## config.mk

```make
export PLATFORM = asap7
export DESIGN_NAME = ex_stage
export DESIGN_NICKNAME = d
export VERILOG_FILES = /design/src/rtl/ex_stage_pkg.sv /design/src/rtl/ex_stage_mul_seq.sv /design/src/rtl/ex_stage.sv
export SDC_FILE = /design/constraint.sdc
export NUM_CORES = 1
export LEC_CHECK = 0
export BUFFER_PORTS_ARGS = -buffer_cell BUFx3_ASAP7_75t_R
export CELL_PAD_IN_SITES_DETAIL_PLACEMENT = 0
export CELL_PAD_IN_SITES_GLOBAL_PLACEMENT = 1
export CORE_UTILIZATION = 46
export CORNER = BC
export CTS_BUF_LIST = BUFx16f_ASAP7_75t_R
export DETAILED_ROUTE_END_ITERATION = 10
export MAX_ROUTING_LAYER = M5
export PLACE_DENSITY = 0.79
export SLEW_MARGIN = 20
export SYNTH_ARGS = -nofsm -noshare
export SYNTH_HDL_FRONTEND = slang
export SYNTH_SLANG_ARGS = --single-unit
```

## constraint.sdc

```tcl
# times in ps, capacitances in fF
create_clock -name CLK -period 650 [get_ports CLK]
set_input_delay 65 -clock CLK [delete_from_list [all_inputs] [get_ports CLK]]
set_output_delay 65 -clock CLK [all_outputs]
set_load 5 [all_outputs]
```

## src/rtl/ex_stage_pkg.sv

```systemverilog
// Shared definitions for the execute stage: ALU opcodes, MUL FSM encoding and
// the EX/MEM control bubble.
package ex_stage_pkg;

  localparam logic [2:0] ALU_ADD = 3'b000;
  localparam logic [2:0] ALU_SUB = 3'b001;
  localparam logic [2:0] ALU_AND = 3'b010;
  localparam logic [2:0] ALU_OR  = 3'b011;
  localparam logic [2:0] ALU_XOR = 3'b100;
  localparam logic [2:0] ALU_SLT = 3'b101;
  localparam logic [2:0] ALU_SLL = 3'b110;
  localparam logic [2:0] ALU_MUL = 3'b111;

  typedef enum logic [1:0] {
    S_IDLE = 2'd0,
    S_BUSY = 2'd1,
    S_DONE = 2'd2
  } state_e;

  typedef struct packed {
    logic reg_write;
    logic mem_write;
    logic mem_read;
    logic reg_store;
  } ctrl_t;

  localparam ctrl_t CTRL_BUBBLE = '0;

endpackage

```

## src/rtl/ex_stage_mul_seq.sv

```systemverilog
// Iterative shift-add multiplier: one partial product per cycle, WIDTH steps.
// o_done is high in the cycle whose closing edge performs the final step.
module ex_stage_mul_seq #(
  parameter int unsigned WIDTH = 16
) (
  input  logic             i_clk,
  input  logic             i_rst,
  input  logic             i_start,
  input  logic             i_abort,
  input  logic [WIDTH-1:0] i_a,
  input  logic [WIDTH-1:0] i_b,
  output logic             o_done,
  output logic [WIDTH-1:0] o_product
);

  localparam int unsigned CW = $clog2(WIDTH + 1);

  logic [WIDTH-1:0] r_mcand;
  logic [WIDTH-1:0] r_mplier;
  logic [WIDTH-1:0] r_acc;
  logic [CW-1:0]    r_count;
  logic             r_run;

  always_ff @(posedge i_clk or posedge i_rst) begin
    if (i_rst) begin
      r_mcand  <= '0;
      r_mplier <= '0;
      r_acc    <= '0;
      r_count  <= '0;
      r_run    <= 1'b0;
    end else if (i_abort) begin
      r_mcand  <= '0;
      r_mplier <= '0;
      r_acc    <= '0;
      r_count  <= '0;
      r_run    <= 1'b0;
    end else if (i_start) begin
      r_mcand  <= i_a;
      r_mplier <= i_b;
      r_acc    <= '0;
      r_count  <= '0;
      r_run    <= 1'b1;
    end else if (r_run) begin
      if (r_mplier[0]) begin
        r_acc <= r_acc + r_mcand;
      end
      r_mcand  <= r_mcand << 1;
      r_mplier <= r_mplier >> 1;
      r_count  <= r_count + CW'(1);
      if (r_count == CW'(WIDTH - 1)) begin
        r_run <= 1'b0;
      end
    end
  end

  assign o_done    = r_run && (r_count == CW'(WIDTH - 1));
  assign o_product = r_acc;

endmodule

```

## src/rtl/ex_stage.sv

```systemverilog
// Execute stage: operand forwarding, ALU with an iterative MUL that stalls
// ID/EX until the product is ready, and the EX/MEM pipeline register.
module ex_stage
  import ex_stage_pkg::*;
#(
  parameter int unsigned WIDTH = 16
) (
  input  logic             CLK,
  input  logic             Reset,
  input  logic             IRegWrite,
  input  logic             IALUSrc,
  input  logic             IMemWrite,
  input  logic             IMemRead,
  input  logic             IRegStore,
  input  logic [2:0]       IALUOP,
  input  logic [WIDTH-1:0] IPCP2,
  input  logic [WIDTH-1:0] I1stArg,
  input  logic [WIDTH-1:0] I2ndArg,
  input  logic [WIDTH-1:0] IImm,
  input  logic [WIDTH-1:0] IRs1,
  input  logic [WIDTH-1:0] IRs2,
  input  logic [WIDTH-1:0] IRd,
  input  logic             WBRegWrite,
  input  logic [WIDTH-1:0] WBRd,
  input  logic [WIDTH-1:0] WBData,
  input  logic             Flush,
  output logic             ORegWrite,
  output logic             OMemWrite,
  output logic             OMemRead,
  output logic             ORegStore,
  output logic [WIDTH-1:0] OPCP2,
  output logic [WIDTH-1:0] OALUResult,
  output logic [WIDTH-1:0] OStoreData,
  output logic [WIDTH-1:0] ORd,
  output logic             Stall
);

  ctrl_t            r_ctrl;
  logic [WIDTH-1:0] r_pcp2;
  logic [WIDTH-1:0] r_result;
  logic [WIDTH-1:0] r_store;
  logic [WIDTH-1:0] r_rd;

  state_e           r_state;
  state_e           w_state_next;

  logic [WIDTH-1:0] w_fwd_a;
  logic [WIDTH-1:0] w_fwd_b;
  logic [WIDTH-1:0] w_alu_b;
  logic [WIDTH-1:0] w_alu_res;
  logic             w_is_mul;
  logic             w_mul_start;
  logic             w_mul_abort;
  logic             w_mul_done;
  logic [WIDTH-1:0] w_mul_product;
  logic             w_take_product;

  // EX/MEM result takes priority over MEM/WB; register 0 is never forwarded.
  always_comb begin
    w_fwd_a = I1stArg;
    if (r_ctrl.reg_write && (r_rd == IRs1) && (IRs1 != '0)) begin
      w_fwd_a = r_result;
    end else if (WBRegWrite && (WBRd == IRs1) && (IRs1 != '0)) begin
      w_fwd_a = WBData;
    end
  end

  always_comb begin
    w_fwd_b = I2ndArg;
    if (r_ctrl.reg_write && (r_rd == IRs2) && (IRs2 != '0)) begin
      w_fwd_b = r_result;
    end else if (WBRegWrite && (WBRd == IRs2) && (IRs2 != '0)) begin
      w_fwd_b = WBData;
    end
  end

  assign w_alu_b  = IALUSrc ? IImm : w_fwd_b;
  assign w_is_mul = (IALUOP == ALU_MUL);

  always_comb begin
    w_alu_res = '0;
    unique case (IALUOP)
      ALU_ADD: w_alu_res = w_fwd_a + w_alu_b;
      ALU_SUB: w_alu_res = w_fwd_a - w_alu_b;
      ALU_AND: w_alu_res = w_fwd_a & w_alu_b;
      ALU_OR:  w_alu_res = w_fwd_a | w_alu_b;
      ALU_XOR: w_alu_res = w_fwd_a ^ w_alu_b;
      ALU_SLT: w_alu_res = {{(WIDTH - 1){1'b0}}, ($signed(w_fwd_a) < $signed(w_alu_b))};
      ALU_SLL: w_alu_res = w_fwd_a << w_alu_b[3:0];
      ALU_MUL: w_alu_res = '0;
      default: w_alu_res = '0;
    endcase
  end

  ex_stage_mul_seq #(
    .WIDTH (WIDTH)
  ) u_mul_seq (
    .i_clk     (CLK),
    .i_rst     (Reset),
    .i_start   (w_mul_start),
    .i_abort   (w_mul_abort),
    .i_a       (w_fwd_a),
    .i_b       (w_alu_b),
    .o_done    (w_mul_done),
    .o_product (w_mul_product)
  );

  always_ff @(posedge CLK or posedge Reset) begin
    if (Reset) begin
      r_state <= S_IDLE;
    end else begin
      r_state <= w_state_next;
    end
  end

  always_comb begin
    w_state_next = r_state;
    unique case (r_state)
      S_IDLE: if (w_is_mul && !Flush) w_state_next = S_BUSY;
      S_BUSY: begin
        if (Flush) begin
          w_state_next = S_IDLE;
        end else if (w_mul_done) begin
          w_state_next = S_DONE;
        end
      end
      S_DONE:  w_state_next = S_IDLE;
      default: w_state_next = S_IDLE;
    endcase
  end

  // Stall covers the issuing IDLE cycle plus WIDTH BUSY cycles; reset masks it.
  always_comb begin
    Stall          = 1'b0;
    w_mul_start    = 1'b0;
    w_mul_abort    = 1'b0;
    w_take_product = 1'b0;
    unique case (r_state)
      S_IDLE: begin
        Stall       = !Reset && w_is_mul && !Flush;
        w_mul_start = w_is_mul && !Flush;
      end
      S_BUSY: begin
        Stall       = !Reset;
        w_mul_abort = Flush;
      end
      S_DONE: begin
        w_mul_abort    = Flush;
        w_take_product = 1'b1;
      end
      default: ;
    endcase
  end

  always_ff @(posedge CLK or posedge Reset) begin
    if (Reset) begin
      r_ctrl   <= CTRL_BUBBLE;
      r_pcp2   <= '0;
      r_result <= '0;
      r_store  <= '0;
      r_rd     <= '0;
    end else if (Flush || Stall) begin
      r_ctrl   <= CTRL_BUBBLE;
      r_pcp2   <= '0;
      r_result <= '0;
      r_store  <= '0;
      r_rd     <= '0;
    end else begin
      r_ctrl   <= '{reg_write: IRegWrite, mem_write: IMemWrite,
                    mem_read: IMemRead, reg_store: IRegStore};
      r_pcp2   <= IPCP2;
      r_result <= w_take_product ? w_mul_product : w_alu_res;
      r_store  <= w_fwd_b;
      r_rd     <= IRd;
    end
  end

  assign ORegWrite  = r_ctrl.reg_write;
  assign OMemWrite  = r_ctrl.mem_write;
  assign OMemRead   = r_ctrl.mem_read;
  assign ORegStore  = r_ctrl.reg_store;
  assign OPCP2      = r_pcp2;
  assign OALUResult = r_result;
  assign OStoreData = r_store;
  assign ORd        = r_rd;

endmodule

```

==> flow_summary_export.csv, run 1 <==
group,metric,value,unit
outcome,status,"finished clean",
setup_path,r2r-end,"OALUResult[14]$_DFF_PP0_",
setup_path,regToRegStartpoint,"ORd[3]$_DFF_PP0_",
synthesis,synth_compound_area_share,30.3,%
clock_network,clkLatencyLatePin,50,ps
power,ir_drop,3.70,mV
global_routing,grt_pass1_wl,7910,um
synthesis,synth_cells,1417,
sta,setup_violations,0,
synthesis,yosys.area_share.xor_xnor,9.79,%
power,powerDensity,8090,nW/um2
setup_path,rrSetupSlack,152,ps
global_routing,grt_usage,17.4,%
sta,skew,5.79,ps
power,leakage,121,nW
placement,dp_hpwl,4150,um
synthesis,synth.avg_cell_area,0.127,um2
clock_network,numCtsBuffers,17,
synthesis,seq_area_frac_synth,26.0,%
drt,vias_per_cell,8.14,
setup_path,crit_path_max_incr_delay,49,ps
sta,finalCritPeriodShare,78.4,%
sta,finalHoldViolCount,0,
setup_path,path_max_fanout,29,
final_layout,diodes,0,
clock_network,cts_tree,"built",
clock_network,cts-root-buf,"BUFx16f",
sta,drv_slew,0,
drt,routed_wl,5340,um
placement,place.port_buffers,224,
drt,dr.pass1.iters,4,
min_path,hold_depth,2,
sta,rsz0062_at_grt,"no",
min_path,holdCritPathClass,"in2reg",
setup_path,r2r_cells,16,
setup_path,endpoint_kind,"flop",
global_routing,grt_overflow,0,
drt,num_vias,15200,
final_layout,drive_above_1_share,44.4,%
final_layout,stdcell_count,1862,
clock_network,clk_path_buf_depth,2,
global_routing,grt_pass1_vias,13600,
synthesis,synth_top_area_share,26.0,%
min_path,hp-start,"IRd[5]",
job,maxCapViolCount,0,
setup_path,critPathKind,"in2reg",
floorplan,die-area,476,um2
setup_path,crit_chain,"BUFx3 -> OR4x1 -> OR5x1 -> OAI21x1 -> OR4x2 -> AO31x2 -> OA21x2 -> INVx2 -> FAx1 -> INVx1 -> MAJx2 -> AO221x1 -> AND2x2 -> AO21x1 -> AO22x1 -> XNOR2x2 -> OAI22x1",
synthesis,synth_comb_area_leader,"compound AO/OA/AOI/OAI gates",
placement,placed_area,204,um2
sta,finalHoldWorstSlack,26.4,ps
synthesis,synth_area_leaders,"DFFASRHQNx1 26%, AND2x2 7.1%, XNOR2x2 6.8%, AO21x1 6.2%, OA211x2 5.4%",
placement,placedCellCount,1830,
floorplan,row_count,73,
synthesis,ys.flop_type,"DFFASRHQNx1",
synthesis,synthSimpleGateAreaFrac,22.8,%
sta,timing.slew.headroom,24.6,%
setup_path,crit_path_top_delay_cell,"OAI21x1",
final_layout,layout-area-overhead-vs-synth,17.3,%
clock_network,path_clk_slew,11,ps
floorplan,die_h,21.8,um
setup_path,cp.required,681,ps
floorplan,ios,225,
synthesis,synthArstFlopShare,100,%
setup_path,start_kind,"primary input",
final_layout,utilization,54.3,%
placement,place_congestion,0.714,
sta,timing.final.ws_setup,140,ps
synthesis,synthDistinctLibCells,50,
clock_network,cts.sinks,124,
global_routing,grt_max_degree,70,
min_path,whs_endpoint,"ORd[5]$_DFF_PP0_",
setup_path,cp.buffers_inverters,3,
final_layout,final_area,212,um2
sta,worstMarginPinSlew,241,ps
synthesis,synth_fa_ha_area_share,3.33,%
drt,drc_errors,0,
clock_network,ctsResizeCount,0,
final_layout,final_nets,1864,
setup_path,crit_family,"compound AO/OA/AOI/OAI gates",
floorplan,die_width,21.8,um
sta,tns,0,ps
synthesis,synth_warnings,1,
floorplan,core_region_area,390,um2
sta,fmax,1.96,GHz
synthesis,syn_area,180,um2
clock_network,hold_buffers,0,
sta,min_period,510,ps
setup_path,arrival,541,ps
drt,ant_nets,0,
clock_network,postCtsSetupBuffers,0,
synthesis,yosys.area.top_type,"DFFASRHQNx1",
floorplan,start_util,46.3,%
clock_network,h-tree-depth,4,
synthesis,synth-seq-cells,124,
placement,pre_cts_slack,102,ps
power,p_total,1.71,mW
drt,drt_iter0_drc,310,
drt,wl_per_cell,2.87,um
## cells in the final DEF, fill, tap and decap left out, drive strengths merged, types with 19 or more instances in the layout
cell | Yosys | final
NAND2 | 85 | 85
INV | 171 | 181
OAI21 | 25 | 25
XNOR2 | 78 | 78
OA211 | 83 | 83
AOI21 | 23 | 23
XOR2 | 32 | 32
DFFASRHQN | 124 | 124
AO21 | 128 | 128
OR2 | 27 | 27
AOI211 | 27 | 27
MAJ | 38 | 38
OA21 | 36 | 36
OR4 | 36 | 36
TIEHI | 1 | 124
NOR2 | 29 | 29
AND4 | 37 | 37
AO221 | 27 | 27
OA31 | 19 | 19
BUF | 83 | 244
AND3 | 33 | 33
OR3 | 31 | 31
AND2 | 146 | 146
## where the power goes
part	switching (mW)	leakage, nW	internal, mW
registers	0.0974	13.8	0.337
logic	0.370	101	0.480
clock network	0.172	6.76	0.257
total	0.639	121	1.07
## synthesized netlist by cell type (all sizes together), types with 2 or more instances
library cell / number
AND2: 146
AND3: 33
AND4: 37
AND5: 6
AO21: 128
AO211: 3
AO22: 11
AO221: 27
AO222: 5
AO31: 7
AO32: 12
AOI21: 23
AOI211: 27
AOI22: 7
AOI221: 5
BUF: 83
DFFASRHQN: 124
FA: 5
INV: 171
MAJ: 38
NAND2: 85
NAND3: 5
NOR2: 29
NOR3: 5
OA21: 36
OA211: 83
OA22: 8
OA221: 3
OA222: 2
OA31: 19
OAI21: 25
OAI22: 7
OR2: 27
OR3: 31
OR4: 36
OR5: 5
XNOR2: 78
XOR2: 32
## logic make-up (layout without fill, tap and decap cells)
logic type,after synthesis,after routing
other,1,124
AO/OA/AOI/OAI,440,440
buffers and inverters,254,430
AND/OR/NAND/NOR,445,445
adder cells (fa/ha/maj),43,43
flip-flops,124,124
XOR/XNOR,110,110
## registers in the layout, summed over array words and instances (netlist names), 2 cells and up
| name | count |
|---|---|
| u_mul_seq.o_product | 16 |
| u_mul_seq.r_count | 5 |
| r_state | 2 |
| OALUResult | 16 |
| ORd | 16 |
| OStoreData | 16 |
| u_mul_seq.r_mplier | 16 |
| OPCP2 | 16 |
| u_mul_seq.r_mcand | 16 |
## worst max path at each step
stage              from                       end  slack, ps  cells after the start
3_3_place_gp   IRs2[11]  OALUResult[10]$_DFF_PP0_        110                     17
6_report        IRs2[9]  OALUResult[10]$_DFF_PP0_        140                     17
5_1_grt         IRs2[9]  OALUResult[10]$_DFF_PP0_        127                     17
4_1_cts         IRs2[9]  OALUResult[10]$_DFF_PP0_        153                     17
3_5_place_dp    IRs2[9]  OALUResult[10]$_DFF_PP0_        102                     17
2_1_floorplan     Reset  OALUResult[13]$_DFF_PP0_        105                      9
## layout make-up
| type | instances | area, um2 |
|---|---|---|
| timing repair buffer | 227 | 19.9 |
| sequential | 124 | 47.0 |
| clock inverter | 15 | 2.60 |
| multi-input combinational | 1038 | 119 |
| inverter | 171 | 7.54 |
| clock buffer | 17 | 5.45 |
| fill | 2152 | 178 |
| tie | 124 | 5.42 |
| tap | 146 | 4.26 |
## layer usage
layer / up-vias / track usage [%] / share of wire, % / wire length (um)
M7: - / - / 0 / 0
M6: 0 / - / 0 / 0
M5: 0 / 3.78 / 3.8 / 202
M4: 189 / 4.75 / 11 / 589
M3: 1120 / 27.9 / 50 / 2690
M2: 8381 / 28.6 / 35 / 1850
M1: 5466 / - / - / -
Note: power is estimated with default switching activity, not from simulation.
==> run 2, diff against run 1 <==
Clock period 650 ps to 490 ps, I/O delays scaled along.
==> run 2 against run 1 <==
Against the previous run:
- non-clock buffer count increased by 24
- hold slack got worse by 17 ps
- critical endpoint unchanged
- power increased by 32%
- setup slack got worse by 110 ps
- register-to-register slack got worse by 120 ps
- clock power increased by 29%
- clock skew increased by 1.0 ps
- combinational power increased by 34%
- routed wire length decreased by 0.51%
- count of clock-buffer cells in the layout unchanged
- highest routed layer unchanged
- global-route usage decreased by 0.17 points
==> flow_summary_export.csv, run 2 (synthesized netlist as in run 1, its figures left out) <==
group,metric,value,unit
sta,fmax,2.17,GHz
global_routing,grt_pass1_wl,7840,um
sta,finalHoldViolCount,0,
global_routing,m3_usage,27.8,%
sta,rsz0062_at_grt,"no",
clock_network,hold_buffers,0,
placement,dp_hpwl,4200,um
sta,tns,0,ps
floorplan,core_region_area,390,um2
final_layout,final_common_cell,"BUFx3",
clock_network,cts_tree,"built",
floorplan,die_h,21.8,um
drt,routed_wl,5310,um
setup_path,cp.required,521,ps
setup_path,arrival,492,ps
drt,ant_nets,0,
sta,skew,6.81,ps
clock_network,numCtsBuffers,17,
setup_path,path_max_fanout,11,
final_layout,drive_above_1_share,45.1,%
clock_network,cts-root-buf,"BUFx16f",
clock_network,cts.sinks,124,
final_layout,seqCellArea,47.0,um2
clock_network,h-tree-depth,4,
setup_path,start_kind,"flop",
clock_network,ctsResizeCount,0,
floorplan,die-area,476,um2
setup_path,endpoint_kind,"flop",
clock_network,clkLatencyLatePin,50,ps
drt,dr.pass1.iters,4,
global_routing,gr-usage-m4,4.71,%
power,ir_drop,4.27,mV
drt,vias_per_cell,8.11,
drt,drc_errors,0,
power,leakage,124,nW
drt,wl_per_cell,2.81,um
sta,worstMarginPinSlew,173,ps
power,swShare,37.2,%
global_routing,grt_overflow,0,
sta,drv_slew,0,
sta,timing.slew.headroom,46.0,%
power,p_total,2.26,mW
job,maxCapViolCount,0,
final_layout,final_cell_mix,"249 x BUFx3, 169 x INVx1, 146 x AND2x2, 127 x AO21x1",
drt,wl_m4,565,um
global_routing,grt_pass1_vias,13800,
floorplan,die_width,21.8,um
final_layout,diodes,0,
sta,finalCritPeriodShare,94.1,%
sta,setup_violations,0,
power,powerDensity,10600,nW/um2
placement,place_congestion,0.709,
final_layout,nFillCells,2104,
power,pwr-share-comb,50.6,%
min_path,holdCritPathClass,"in2reg",
final_layout,layout-area-overhead-vs-synth,18.0,%
clock_network,clk_path_buf_depth,2,
power,seqPwrFrac,24.9,%
final_layout,final_nets,1888,
floorplan,row_count,73,
clock_network,path_clk_slew,9,ps
global_routing,grt_max_degree,99,
setup_path,critPathKind,"reg2reg",
drt,wl_m2,1880,um
power,p_int,1.42,mW
drt,num_vias,15300,
sta,min_period,461,ps
final_layout,multi_input_area,119,um2
drt,drt_iter0_drc,350,
clock_network,postCtsSetupBuffers,0,
power,p_sw,0.840,mW
floorplan,start_util,46.3,%
floorplan,ios,225,
global_routing,grt_use_m2,28.1,%
outcome,status,"finished clean",
global_routing,grt_usage,17.2,%
power,pwr-share-clk,24.5,%
drt,routed-wl-m3,2650,um
placement,place.port_buffers,224,
global_routing,busiest_layer,"M2",
## run 2: area by class of cell
class,count,area share (%)
clock inverter,15,0.842
tap,146,2.00
timing repair buffer,251,10.4
sequential,124,22.1
tie,124,2.55
clock buffer,17,2.56
multi-input combinational,1038,56.1
inverter,171,3.54
## run 2: through the flow
| step | hold WS, ps | util (%) | cells | area [um2] | setup slack [ps] |
|---|---|---|---|---|---|
| 2_1_floorplan | 37.5 | - | 1540 | 186 | 3.74 |
| 3_3_place_gp | 38.6 | 52.8 | 1854 | 206 | 37.7 |
| 3_5_place_dp | 38.8 | 52.8 | 1854 | 206 | 32.7 |
| 4_1_cts | 2.56 | 54.7 | 1886 | 213 | 35.0 |
| 5_1_grt | 2.82 | 54.7 | 1886 | 213 | 21.6 |
| 6_report | 9.09 | 54.7 | 1886 | 213 | 28.8 |
## run 2: power groups by stage
stage	registers (mW)	clock network [mW]	logic, mW
2_1_floorplan	0.535	0	1.01
3_5_place_dp	0.568	0	1.13
6_report	0.563	0.553	1.14
4_1_cts	0.563	0.556	1.14
5_1_grt	0.570	0.572	1.18
3_3_place_gp	0.568	0	1.13
## run 2: path summary, 6_finish.rpt
check	start	to	slack [ps]	cells past startpoint
setup / recovery	ORd[3]$_DFF_PP0_	OALUResult[10]$_DFF_PP0_	29	16
min in group asynchronous	Reset	u_mul_seq.o_product[14]$_DFFE_PP0P_	10	2
hold / removal	IPCP2[6]	OPCP2[6]$_DFF_PP0_	9	2
setup reg to reg	ORd[3]$_DFF_PP0_	OALUResult[10]$_DFF_PP0_	29	16
max in group asynchronous	Reset	ORd[1]$_DFF_PP0_	380	3
hold reg to reg	u_mul_seq.o_product[12]$_DFFE_PP0P_	u_mul_seq.o_product[12]$_DFFE_PP0P_	39	1
## run 2: worst max-delay path, stage by stage (launching register included)
cell and delay [ps]:
DFFASRHQNx1 57, XOR2x2 32, AND3x1 23, OAI21x1 12, OR4x1 47, OA211x2 45
OA21x2 25, AND2x2 22, FAx1 28, INVx1 10, MAJx2 22, AO221x1 21
AND2x2 20, AO21x1 25, AO22x1 24, XNOR2x2 19, OAI22x1 10
## run 2: per-layer routing
| layer | vias to the layer above | part of all wire, % |
|---|---|---|
| M1 | 5514 | - |
| M2 | 8451 | 35 |
| M3 | 1138 | 50 |
| M4 | 198 | 11 |
| M5 | 0 | 3.9 |
| M6 | 0 | 0 |
| M7 | - | 0 |
==> run 3, diff against run 2 <==
==> constraint.sdc (replaced) <==
# times in ps, capacitances in fF
create_clock -name CLK -period 490 [get_ports CLK]
set_input_delay 122.5 -clock CLK [delete_from_list [all_inputs] [get_ports CLK]]
set_output_delay 122.5 -clock CLK [all_outputs]
set_load 5 [all_outputs]
==> run 3 against run 2 <==
Against the previous run:
- setup slack improved by 2.9 ps
- combinational power grew 4%
- hold slack improved by 30 ps
- non-clock buffer count increased by 112
- register-to-register slack improved by 36 ps
- cell count grew 5.9%
- largest power group unchanged
- highest routed layer unchanged
==> flow_summary_export.csv, run 3 (synthesized netlist as in run 1, its figures left out) <==
group,metric,value,unit
drt,drt_iter0_drc,373,
drt,routed_wl,5340,um
sta,setup_violations,0,
sta,skew,9.72,ps
job,maxCapViolCount,0,
final_layout,final_area,223,um2
setup_path,cp.required,518,ps
drt,routed-wl-m3,2750,um
clock_network,hold_buffers,0,
clock_network,cts-root-buf,"BUFx16f",
setup_path,start_kind,"primary input",
drt,vias_per_cell,7.83,
sta,finalHoldViolCount,0,
setup_path,crit_chain,"BUFx3 -> XOR2x2 -> OR4x1 -> OR4x2 -> BUFx3 -> OR4x2 -> AO31x2 -> OA21x2 -> INVx3 -> FAx1 -> MAJx2 -> AO211x2 -> AO31x2 -> AO31x2 -> XOR2x2 -> OA33x2 -> AOI221x1",
sta,rsz0062_at_grt,"no",
setup_path,crit_family,"compound AO/OA/AOI/OAI gates",
sta,worstMarginPinSlew,174,ps
clock_network,cts_tree,"built",
placement,place.port_buffers,224,
clock_network,clk_path_buf_depth,2,
final_layout,final_cell_mix,"353 x BUFx3, 168 x INVx1, 144 x AND2x2, 126 x AO21x1",
floorplan,die-area,476,um2
global_routing,grt_overflow,0,
clock_network,cts.sinks,124,
global_routing,grt_pass1_wl,7950,um
final_layout,multi_input_area,120,um2
sta,drv_slew,0,
placement,placed_area,216,um2
global_routing,grt_pass1_vias,14300,
placement,dp_hpwl,4270,um
final_layout,layout-area-overhead-vs-synth,23.7,%
setup_path,arrival,487,ps
floorplan,start_util,46.3,%
global_routing,grt_max_degree,59,
setup_path,crit_path_max_incr_delay,35,ps
power,powerDensity,10300,nW/um2
drt,wl_m2,1880,um
clock_network,h-tree-depth,4,
floorplan,ios,225,
outcome,status,"finished clean",
sta,finalCritPeriodShare,93.5,%
drt,ant_nets,0,
floorplan,core_region_area,390,um2
floorplan,row_count,73,
setup_path,path_max_fanout,14,
clock_network,ctsResizeCount,0,
sta,fmax,2.18,GHz
final_layout,final_nets,2000,
setup_path,cp.buffers_inverters,3,
clock_network,numCtsBuffers,17,
drt,wl_per_cell,2.67,um
power,p_total,2.29,mW
drt,wl_m4,500,um
final_layout,seqCellArea,47.0,um2
power,ir_drop,4.09,mV
floorplan,die_width,21.8,um
setup_path,endpoint_kind,"flop",
final_layout,drive_above_1_share,48.5,%
final_layout,nFillCells,2158,
setup_path,critPathKind,"in2reg",
drt,drc_errors,0,
sta,min_period,458,ps
global_routing,grt_usage,17.5,%
clock_network,clkLatencyLatePin,53,ps
sta,timing.slew.headroom,45.5,%
setup_path,crit_path_top_delay_cell,"OR4x2",
setup_path,crit_top_cell,"AO31x2",
drt,dr.pass1.iters,4,
final_layout,final_common_cell,"BUFx3",
clock_network,postCtsSetupBuffers,0,
drt,num_vias,15600,
power,leakage,133,nW
floorplan,die_h,21.8,um
placement,place_congestion,0.696,
final_layout,diodes,0,
clock_network,path_clk_slew,10,ps
min_path,holdCritPathClass,"reg2reg",
[run 3: cell count changes in the layout (fill, tap and decap cells not counted), sizes merged]
cell  before  now
BUF      268  380
[run 3: routing by layer]
layer	vias to the layer above	share of wire, %	GRT usage (%)
M3	1025	51	28.7
M4	197	9.4	4.46
M6	0	0	-
M1	5737	-	-
M5	0	4.0	4.43
M7	-	0	-
M2	8690	35	27.8
[run 3: power breakdown]
part | switching (mW) | internal, mW | leakage (nW)
Sequential | 0.118 | 0.447 | 13.8
Clock | 0.210 | 0.334 | 6.38
Combinational | 0.511 | 0.670 | 112
[run 3: layout make-up]
cell class                      count  area share (%)
Multi-Input combinational cell   1038            53.6
Sequential cell                   124            21.1
Timing Repair Buffer              363            14.5
Inverter                          171            3.38
Clock buffer                       17            2.44
Tie cell                          124            2.43
Tap cell                          146            1.91
Clock inverter                     15           0.718
[run 3: metrics by stage]
| step | setup slack, ps | utilization, % | hold slack (ps) | setup TNS [ps] | instances |
|---|---|---|---|---|---|
| final | 31.7 | 57.3 | 39.2 | 0 | 1998 |
| after global routing | 27.7 | 57.3 | 40.4 | 0 | 1998 |
| after detailed placement | -8.64 | 55.5 | 39.1 | -21.3 | 1966 |
| after floorplan | -49.2 | - | 37.5 | -185 | 1540 |
| after CTS | 38.1 | 57.3 | 39.2 | 0 | 1998 |
| after global placement | -6.70 | 55.5 | 38.7 | -16.0 | 1966 |
[run 3: path summary, 6_finish.rpt]
kind / startpoint / depth (start not counted) / end / slack (ps)
max: IRs2[11] / 17 / OALUResult[14]$_DFF_PP0_ / 32
min: u_mul_seq.o_product[12]$_DFFE_PP0P_ / 1 / u_mul_seq.o_product[12]$_DFFE_PP0P_ / 39
max reg2reg: ORd[8]$_DFF_PP0_ / 14 / OALUResult[13]$_DFF_PP0_ / 64
min reg2reg: u_mul_seq.o_product[12]$_DFFE_PP0P_ / 1 / u_mul_seq.o_product[12]$_DFFE_PP0P_ / 39
max in group asynchronous: Reset / 3 / ORd[1]$_DFF_PP0_ / 285
min in group asynchronous: Reset / 2 / u_mul_seq.o_product[13]$_DFFE_PP0P_ / 78
